$ cat config.mk
export PLATFORM = asap7
export DESIGN_NAME = instr_fetch
export DESIGN_NICKNAME = d
export VERILOG_FILES = /design/src/rtl/cpu_pkg.sv /design/src/rtl/branch_cond_eval.sv /design/src/rtl/instr_fetch.sv
export SDC_FILE = /design/constraint.sdc
export NUM_CORES = 1
export LEC_CHECK = 0
export BUFFER_PORTS_ARGS = -buffer_cell BUFx2_ASAP7_75t_R
export CORE_ASPECT_RATIO = 0.7
export CORE_MARGIN = 1
export CORE_UTILIZATION = 35
export CORNER = TC
export CTS_CLUSTER_SIZE = 14
export DETAILED_ROUTE_END_ITERATION = 8
export PLACE_DENSITY = 0.58
export SETUP_SLACK_MARGIN = 20.0
export SLEW_MARGIN = 0
export SYNTH_ARGS = -nofsm -noshare
export SYNTH_HDL_FRONTEND = slang
export SYNTH_SLANG_ARGS = --single-unit
$ cat constraint.sdc
# times in ps, capacitances in fF
create_clock -name clk -period 587 [get_ports clk]
set_input_delay 88.05 -clock clk [delete_from_list [all_inputs] [get_ports clk]]
set_output_delay 88.05 -clock clk [all_outputs]
set_load 10 [all_outputs]
$ cat src/rtl/cpu_pkg.sv
// Shared core definitions: opcode constants, condition codes and the fixed
// instruction words used by the fetch stage and the decoder.
package cpu_pkg;

  localparam logic [1:0]  FLD_CTRL = 2'b11;

  localparam logic [6:0]  OP_B     = 7'b1100000;
  localparam logic [6:0]  OP_BCOND = 7'b1100001;
  localparam logic [6:0]  OP_BR    = 7'b1100010;
  localparam logic [6:0]  OP_NOP   = 7'b1100100;
  localparam logic [6:0]  OP_HALT  = 7'b1101000;

  localparam logic [31:0] NOP_WORD  = 32'hC800_0000;
  localparam logic [31:0] HALT_WORD = 32'hD000_0000;

  typedef enum logic [3:0] {
    COND_EQ = 4'h0, COND_NE = 4'h1, COND_CS = 4'h2, COND_CC = 4'h3,
    COND_MI = 4'h4, COND_PL = 4'h5, COND_VS = 4'h6, COND_VC = 4'h7,
    COND_HI = 4'h8, COND_LS = 4'h9, COND_GE = 4'hA, COND_LT = 4'hB,
    COND_GT = 4'hC, COND_LE = 4'hD, COND_AL = 4'hE, COND_NV = 4'hF
  } cond_e;

  typedef enum logic {
    S_RUN    = 1'b0,
    S_HALTED = 1'b1
  } fetch_state_e;

  function automatic logic is_ctrl_op(input logic [6:0] op);
    return op[6:5] == FLD_CTRL;
  endfunction

endpackage

$ cat src/rtl/branch_cond_eval.sv
// Combinational condition-code evaluator for conditional branches.
// flags are packed {N,Z,C,V}.
module branch_cond_eval
  import cpu_pkg::*;
(
  input  logic [3:0] cond,
  input  logic [3:0] flags,
  output logic       taken
);

  logic n, z, c, v;

  always_comb begin
    {n, z, c, v} = flags;
    taken = 1'b0;
    case (cond_e'(cond))
      COND_EQ: taken = z;
      COND_NE: taken = !z;
      COND_CS: taken = c;
      COND_CC: taken = !c;
      COND_MI: taken = n;
      COND_PL: taken = !n;
      COND_VS: taken = v;
      COND_VC: taken = !v;
      COND_HI: taken = c && !z;
      COND_LS: taken = !c || z;
      COND_GE: taken = (n == v);
      COND_LT: taken = (n != v);
      COND_GT: taken = !z && (n == v);
      COND_LE: taken = z || (n != v);
      COND_AL: taken = 1'b1;
      COND_NV: taken = 1'b0;
      default: taken = 1'b0;
    endcase
  end

endmodule

$ cat src/rtl/instr_fetch.sv
// Instruction fetch stage: owns the PC, resolves control-class instructions
// locally and forwards data/memory instructions to the decoder.
module instr_fetch
  import cpu_pkg::*;
#(
  parameter int unsigned       ADDR_W   = 16,
  parameter logic [ADDR_W-1:0] RESET_PC = '0
) (
  input  logic              clk,
  input  logic              rst,
  output logic [ADDR_W-1:0] imem_addr,
  input  logic [31:0]       imem_rdata,
  output logic [31:0]       instr,
  output logic              instr_valid,
  output logic [2:0]        br_reg_addr,
  input  logic [31:0]       br_reg_data,
  input  logic [3:0]        flags,
  input  logic              stall,
  output logic [ADDR_W-1:0] pc,
  output logic              halted,
  output logic              illegal,
  output logic [31:0]       issue_count
);

  fetch_state_e      state, state_next;
  logic [ADDR_W-1:0] pc_next;
  logic              illegal_next;
  logic [6:0]        op;
  logic              ctrl;
  logic              active;
  logic              taken;
  logic [31:0]       off32;
  logic [ADDR_W-1:0] off;
  logic [ADDR_W-1:0] pc_inc;
  logic              unused_br;

  assign op          = imem_rdata[31:25];
  assign ctrl        = is_ctrl_op(op);
  assign off32       = {{16{imem_rdata[15]}}, imem_rdata[15:0]};
  assign off         = off32[ADDR_W-1:0];
  assign pc_inc      = pc + ADDR_W'(1);
  assign active      = (state == S_RUN) && !stall;
  assign imem_addr   = pc;
  assign br_reg_addr = imem_rdata[24:22];
  // Only the low ADDR_W bits of the pointer register form a branch target.
  assign unused_br   = ^br_reg_data;

  branch_cond_eval u_cond (
    .cond  (imem_rdata[24:21]),
    .flags (flags),
    .taken (taken)
  );

  always_ff @(posedge clk) begin
    if (rst) begin
      state       <= S_RUN;
      pc          <= RESET_PC;
      illegal     <= 1'b0;
      issue_count <= '0;
    end else begin
      state   <= state_next;
      pc      <= pc_next;
      illegal <= illegal_next;
      if (active)
        issue_count <= issue_count + 32'd1;
    end
  end

  always_comb begin
    state_next   = state;
    pc_next      = pc;
    illegal_next = 1'b0;
    if (active) begin
      pc_next = pc_inc;
      if (ctrl) begin
        case (op)
          OP_B:     pc_next = pc + off;
          OP_BCOND: pc_next = taken ? pc + off : pc_inc;
          OP_BR:    pc_next = br_reg_data[ADDR_W-1:0] + off;
          OP_NOP:   pc_next = pc_inc;
          OP_HALT: begin
            pc_next    = pc;
            state_next = S_HALTED;
          end
          default:  illegal_next = 1'b1;
        endcase
      end
    end
  end

  always_comb begin
    halted      = (state == S_HALTED);
    instr_valid = active && !ctrl;
    instr       = instr_valid ? imem_rdata : NOP_WORD;
  end

endmodule

==> results summary, run 1 <==
The area growth from synthesis to layout is 15.5%. Sorting the synthesized cells by how often they occur yields 84 x INVx1_ASAP7_75t_R, 72 x AND2x2_ASAP7_75t_R, 52 x XNOR2x2_ASAP7_75t_R, 50 x DFFHQNx1_ASAP7_75t_R, 46 x BUFx2_ASAP7_75t_R. Derived from the worst setup path, the maximum achievable clock frequency is 2060 MHz. The final clock skew came out at 4.37 ps. The most numerous cell on the critical path is OR5x1_ASAP7_75t_R.

For this block, the initial DRC count from the detailed router was 116. After detailed routing, the average wire length per cell comes to 2.05 um. Setup repair after global routing left no endpoint under its margin.

In this run the cell area of the synthesized design comes to 73.9 um2. The run finished with clean final reports. The number of distinct library cells after synthesis is 38. The clock reaches the later pin of the worst-skew pair after 62 ps. The number of buffers added by the clock tree synthesis step came out at 5. The final wirelength is 1750 um.

The number of buffers between clock root and the deepest sink is 2. The worst setup path is captured at a flop. After synthesis, the share of flip-flops with an asynchronous set or reset is 0%. Entering global routing, the biggest net connects 26 pins. The total vias in the final route came out at 6075. The total number of placement rows came out at 44. The last weighted congestion value of the routability-driven placer came out at 0.545. Once layout is complete, the cells apart from fillers number 857. In this run the vertical extent of the chip is 14.2 um. The average via count per standard cell came out at 7.09. The synthesized design contains 50 register bits.

The kind of cell with the highest combined delay on the critical path is simple AND/OR/NAND/NOR gates. The root buffer cell chosen for the clock tree is BUFx4_ASAP7_75t_R. The aggregate global routing overflow is 0. The number of max-slew violations in the final report came out at 0.

The number of instances in the synthesized netlist came out at 650. The first detailed-routing pass took 4 iterations. Among all flip-flop cells after synthesis, the most frequent one is DFFHQNx1_ASAP7_75t_R. The via count of the first global-routing pass came out at 5688. The count of boundary I/O pins is 173. The data arrival time of the worst path came out at 536 ps.

The synthesized area divided by synthesized cell count is 0.114 um2. For this run, the number of Yosys warnings is 1. After legalization and detailed placement, the total HPWL measured 1420 um. INVx1_ASAP7_75t_R is the most common cell in the netlist. The number of levels the H-tree was split into is 2. The number of clock sinks seen by CTS came out at 50. Summed over all cells, the static leakage comes to 77.6 nW. The maximum vdd drop is 0.916 mV. The worst endpoint required time came out at 637 ps. For this run, the post-layout net count is 841. Ranked by total cell area, the synthesized netlist is headed by DFFHQNx1_ASAP7_75t_R 20%, XNOR2x2_ASAP7_75t_R 11%, AND2x2_ASAP7_75t_R 8.5%, INVx1_ASAP7_75t_R 5.0%, BUFx2_ASAP7_75t_R 4.5%. TritonCTS built the clock tree. The clock-pin slew on the worst setup and hold paths came out at 34 ps. Subtracting the final worst setup slack from the clock period gives 486 ps. The buffers plus inverters on the worst setup path is 1. The repair_antennas step left the layout with diodes totalling 0. The count of buffers from port buffering came out at 156. The final setup TNS is 0 ps. Power spread over the standard cell area amounts to 3630 mW/mm2.

The global routing usage summed across all routing layers is 7.69%. On the critical path, the stage with the largest delay is an instance of DFFHQNx1_ASAP7_75t_R. The final-report setup violation count is 0. The slew of the pin with the lowest slew margin is 195 ps. The number of cells in the design after placement came out at 849.

The starting density of the core came out at 35.9%. For this run, the slowest stage of the critical path takes 84 ps. The period utilization came out at 82.8%.

The number of hold buffers added after CTS was 0. The number of gates resized after CTS came out at 0. The count of buffers added by post-CTS timing repair for setup came out at 0. STA classifies the critical path startpoint as a flop.

The first global-routing pass estimated 2740 um of wire. The relative slew slack is 39.1%. The kind of path behind the tightest hold check is in -> reg. The post-route netlist has 52.9% of its cells at a drive strength greater than 1. The hold violation total from the final report was 0. Max-cap violations in this run came to 0. The total area inside the core boundary comes to 206 um2.

The overall die width came out at 19.4 um. Along the worst path, the maximum fanout reaches 7. The remaining design rule violation count is 0. The largest total area in the synthesized netlist belongs to DFFHQNx1_ASAP7_75t_R. Sequential cells were found to cover 19.7% of the synthesized design area. The total nets after synthesis came out at 723. The post-route antenna net violation count is 0. The worst setup path is of the reg -> reg kind. The top-area cell type share of the netlist area is 19.7%.

The signal on the critical path passes through INVx4 > OR5x1 > OR5x1 > OR3x1 > OR4x1 > OR5x1 > OR3x1 > XNOR2x1 > AND2x4. The die covers 274 um2. The count of fill cells added during filler insertion came out at 1049.
## final timing paths
kind / cells past startpoint / endpoint / from / slack, ps
max: 9 / issue_count[31]$_SDFFE_PP0P_ / halted$_SDFFE_PP0P_ / 101
min: 2 / issue_count[26]$_SDFFE_PP0P_ / rst / 50
max reg2reg: 9 / issue_count[31]$_SDFFE_PP0P_ / halted$_SDFFE_PP0P_ / 101
min reg2reg: 2 / issue_count[3]$_SDFFE_PP0P_ / issue_count[3]$_SDFFE_PP0P_ / 68
## flip-flops by register name (all words and copies together), names as in the netlist
register	cells
issue_count	32
imem_addr	16
halted	1
illegal	1
## stage by stage
step                total power, mW  util, %  setup WS, ps  area [um2]  hold slack [ps]
floorplan                     0.232        -           129        73.9             64.7
CTS                           0.312     41.5          99.7        85.4             49.4
global route                  0.320     41.5          84.6        85.4             49.0
detailed placement            0.256     41.0          80.9        84.5             69.0
finish                        0.310     41.5           101        85.4             49.6
global placement              0.255     41.0          83.7        84.5             68.4
## area by class of cell
| type | count | area (um2) | share of cell area (%) |
|---|---|---|---|
| Multi-Input combinational cell | 467 | 52.0 | 60.9 |
| Sequential cell | 50 | 14.6 | 17.1 |
| Timing Repair Buffer | 159 | 11.6 | 13.6 |
| Inverter | 85 | 3.76 | 4.41 |
| Tap cell | 88 | 2.57 | 3.01 |
| Clock buffer | 5 | 0.510 | 0.598 |
| Clock inverter | 3 | 0.350 | 0.410 |
## cells in the final DEF, fill, tap and decap left out, types with 14 or more instances in the layout
cell	netlist	routed
XNOR2x2_ASAP7_75t_R	52	52
OAI21x1_ASAP7_75t_R	14	14
BUFx2_ASAP7_75t_R	46	156
NAND2x1_ASAP7_75t_R	36	36
XOR2x2_ASAP7_75t_R	20	20
MAJx2_ASAP7_75t_R	25	25
AO21x1_ASAP7_75t_R	33	33
OR3x1_ASAP7_75t_R	38	38
DFFHQNx1_ASAP7_75t_R	50	50
AND3x1_ASAP7_75t_R	31	31
OR2x2_ASAP7_75t_R	28	28
AND2x2_ASAP7_75t_R	72	72
OA21x2_ASAP7_75t_R	24	24
INVx1_ASAP7_75t_R	84	84
## cell families after synthesis
| group | count (synthesis) | share of synthesized area [%] |
|---|---|---|
| AOI/OAI and AO/OA | 125 | 20.0 |
| and+or+nand+nor | 242 | 29.5 |
| xor gates and xnor gates | 73 | 15.9 |
| buffers and inverters | 133 | 9.94 |
| adders and majority gates | 27 | 4.99 |
| DFF | 50 | 19.7 |
## where the power goes
part	switching (mW)	internal, mW	total [mW]
Combinational	0.0821	0.0621	0.144
Clock	0.0397	0.0195	0.0592
Sequential	0.00370	0.103	0.107
Total	0.126	0.185	0.310
## metal layers
| layer | track usage, % | wire length (um) | vias to the layer above |
|---|---|---|---|
| M1 | - | - | 2393 |
| M2 | 19.7 | 798 | 3271 |
| M3 | 13.5 | 724 | 339 |
| M4 | 2.51 | 169 | 72 |
| M5 | 1.77 | 61 | 0 |
| M6 | 0 | 0 | 0 |
| M7 | 0 | 0 | - |
Power figures use the tool's default switching activity.
==> run 2: changes to the inputs <==
==> constraint.sdc (replaced) <==
# times in ps, capacitances in fF
create_clock -name clk -period 510 [get_ports clk]
set_input_delay 76.5 -clock clk [delete_from_list [all_inputs] [get_ports clk]]
set_output_delay 76.5 -clock clk [all_outputs]
set_load 10 [all_outputs]
==> results summary, run 2 (synthesized netlist as in run 1, its figures left out) <==
The clock-pin slew on the worst setup and hold paths was 29 ps (-6 ps). The final core utilization came out at 41.5% (+0.064 points). The number of buffers between clock root and the deepest sink is 2 (unchanged). The die footprint is 274 um2 (unchanged). The data arrival time of the worst path was 494 ps (-42 ps).

Setup repair after global routing left no endpoint under its margin. The count of buffers added by post-CTS timing repair for setup came out at 0 (unchanged). The worst endpoint required time is 558 ps (-79 ps).

The final-report setup violation count is 0 (unchanged). The hold violation total from the final report is 0 (unchanged). By startpoint and endpoint, the worst setup path is classified as reg -> reg. The total vias in the final route is 6043 (-0.53%).

The global routing usage summed across all routing layers is 7.61% (-0.079 points). The worst setup slack for register-to-register paths was 64 ps (-37 ps). The final clock skew came out at 4.93 ps (+0.551 ps).

The power per cell area is 4100 mW/mm2 (+13%). The total area of multi-input combinational cells is 52.0 um2 (unchanged). The time the final worst path needs with I/O delays and setup came to 446 ps (-39.9 ps). The slew of the pin with the lowest slew margin is 210 ps (+15.1 ps). The flip-flop count of the largest register after layout came out at 32 (unchanged). The count of maximum capacitance violations was 0 (unchanged). In this run the critical register-to-register path is launched from halted$_SDFFE_PP0P_.

The post-detailed-route wirelength per cell is 2.03 um (-0.75%). The via count of the first global-routing pass came to 5649 (-0.69%). The proportion of layout cells with a drive suffix above 1 is 53.0% (+0.12 points). The path depth of the worst reg2reg path is 9 (unchanged). The overall die width came out at 19.4 um (unchanged). The source-to-sink clock delay at the later pin of the worst-skew pair came to 61 ps (about the same). The count of boundary I/O pins came to 173 (unchanged).

The number of levels the H-tree was split into is 2 (unchanged). The placed wire-length estimate after detailed placement is 1420 um (-0.28%). The final-stage net count came out at 843 (+0.24%). The final setup TNS is 0 ps (unchanged). The remaining design rule violation count is 0 (unchanged). The number of buffers added by the clock tree synthesis step came out at 5 (unchanged).

The placed standard-cell area came to 84.8 um2 (+0.28%). The number of cells in the design after placement came out at 851 (+0.24%). The period utilization was 87.5% (+4.7 points).

The maximum vdd drop came out at 1.12 mV (+22%). The aggregate global routing overflow is 0 (unchanged). The sequential standard cell area is 14.6 um2 (unchanged). The area of all placed cells without fillers came out at 85.5 um2 (+0.15%). The library cells used most frequently in the layout, excluding fill and tap cells, are 156 x BUFx2_ASAP7_75t_R, 84 x INVx1_ASAP7_75t_R, 72 x AND2x2_ASAP7_75t_R, 52 x XNOR2x2_ASAP7_75t_R, 50 x DFFHQNx1_ASAP7_75t_R.

The total number of placement rows is 44 (unchanged). The relative slew slack is 34.4% (-4.7 points). The kind of path behind the tightest hold check is in -> reg. The vertical die dimension is 14.2 um (unchanged). The number of hold-repair buffers added at the cts stage is 0 (unchanged). The number of max-slew violations in the final report came to 0 (unchanged).

The total power after layout is 0.351 mW (+13%). The final wirelength is 1740 um (-0.51%). The buffer type at the clock tree root is BUFx4_ASAP7_75t_R. The maximum number of pins on one net before global-route repair is 29 (+12%). The wire length of the first global-routing pass is 2720 um (-0.73%).

The post-route antenna net violation count is 0 (unchanged). The detailed router's first-iteration violation count came to 109 (-6.0%). STA classifies the critical path endpoint as a flop. The endpoint identified for the worst register-to-register timing path is issue_count[31]$_SDFFE_PP0P_. The biggest fanout along the worst timing path came out at 6 (-1). The count of buffers from port buffering is 156 (unchanged).

The top register by number of flip-flops is issue_count. The average via count per standard cell is 7.03 (-0.76%). The number of instances on the worst hold path is 2 (unchanged). The reported leakage power is 78.0 nW (+0.45%). The maximum operating frequency is 2240 MHz (+8.9%). The worst hold path terminates at halted$_SDFFE_PP0P_. The number of gates resized after CTS is 0 (unchanged). The number of antenna diodes is 0 (unchanged).

The startpoint class of the critical path is a flop. TritonCTS built the clock tree. The core area is 206 um2 (unchanged). The last weighted congestion value of the routability-driven placer came out at 0.556 (+2.1%). The number of non-filler instances in the completed layout came out at 859 (+0.23%). The run finished with clean final reports. The count of fill cells added during filler insertion is 1091 (+4.0%).

The beginning of the worst hold path is rst. The first-pass iteration count of the detailed router is 4 (unchanged). The area growth from synthesis to final layout came out at 15.7%. The number of clock sinks seen by CTS is 50 (unchanged).

The starting density of the core came out at 35.9% (unchanged). The library cell used most frequently in the layout, excluding fill and tap cells, is BUFx2_ASAP7_75t_R.
[run 2: worst max-delay path by stage]
stage | from | slack, ps | endpoint | cells past startpoint
floorplan | halted$_SDFFE_PP0P_ | 52 | issue_count[31]$_SDFFE_PP0P_ | 11
global placement | stall | 59 | issue_count[31]$_SDFFE_PP0P_ | 9
detailed placement | stall | 57 | issue_count[31]$_SDFFE_PP0P_ | 9
CTS | halted$_SDFFE_PP0P_ | 65 | issue_count[31]$_SDFFE_PP0P_ | 9
global route | halted$_SDFFE_PP0P_ | 53 | issue_count[31]$_SDFFE_PP0P_ | 9
finish | halted$_SDFFE_PP0P_ | 64 | issue_count[31]$_SDFFE_PP0P_ | 9
[run 2: power by group]
| part | internal [mW] | switching, mW | total [mW] |
|---|---|---|---|
| sequential | 0.119 | 0.00425 | 0.123 |
| combinational | 0.0717 | 0.0947 | 0.166 |
| clock | 0.0209 | 0.0406 | 0.0615 |
[run 2: critical path: stages (launching register included)]
cell and delay, ps:
DFFHQNx1_ASAP7_75t_R 84, INVx4_ASAP7_75t_R 18, OR5x1_ASAP7_75t_R 51, OR5x1_ASAP7_75t_R 56, OR3x1_ASAP7_75t_R 44, OR4x1_ASAP7_75t_R 48, OR5x1_ASAP7_75t_R 58, OR3x1_ASAP7_75t_R 40
XNOR2x1_ASAP7_75t_R 16, AND2x4_ASAP7_75t_R 20
[run 2: area by class of cell]
class                           count  area share [%]
Clock buffer                        5           0.597
Tap cell                           88            3.00
Inverter                           85            4.40
Clock inverter                      3           0.290
Multi-Input combinational cell    467            60.8
Timing Repair Buffer              161            13.9
Sequential cell                    50            17.1
[run 2: metal layers]
layer	share of wire, %	wire length [um]	GRT usage, %
M7	0	0	0
M2	45	786	19.5
M5	2.9	50	1.43
M3	41	716	13.5
M4	11	191	2.73
M6	0	0	0
[run 2: per-stage QoR]
| step | hold slack (ps) | setup slack [ps] |
|---|---|---|
| after floorplan | 64.7 | 52.2 |
| after global placement | 68.6 | 58.7 |
| after global routing | 41.2 | 53.5 |
| after detailed placement | 69.5 | 56.8 |
| after CTS | 40.6 | 64.8 |
| final | 41.1 | 63.8 |
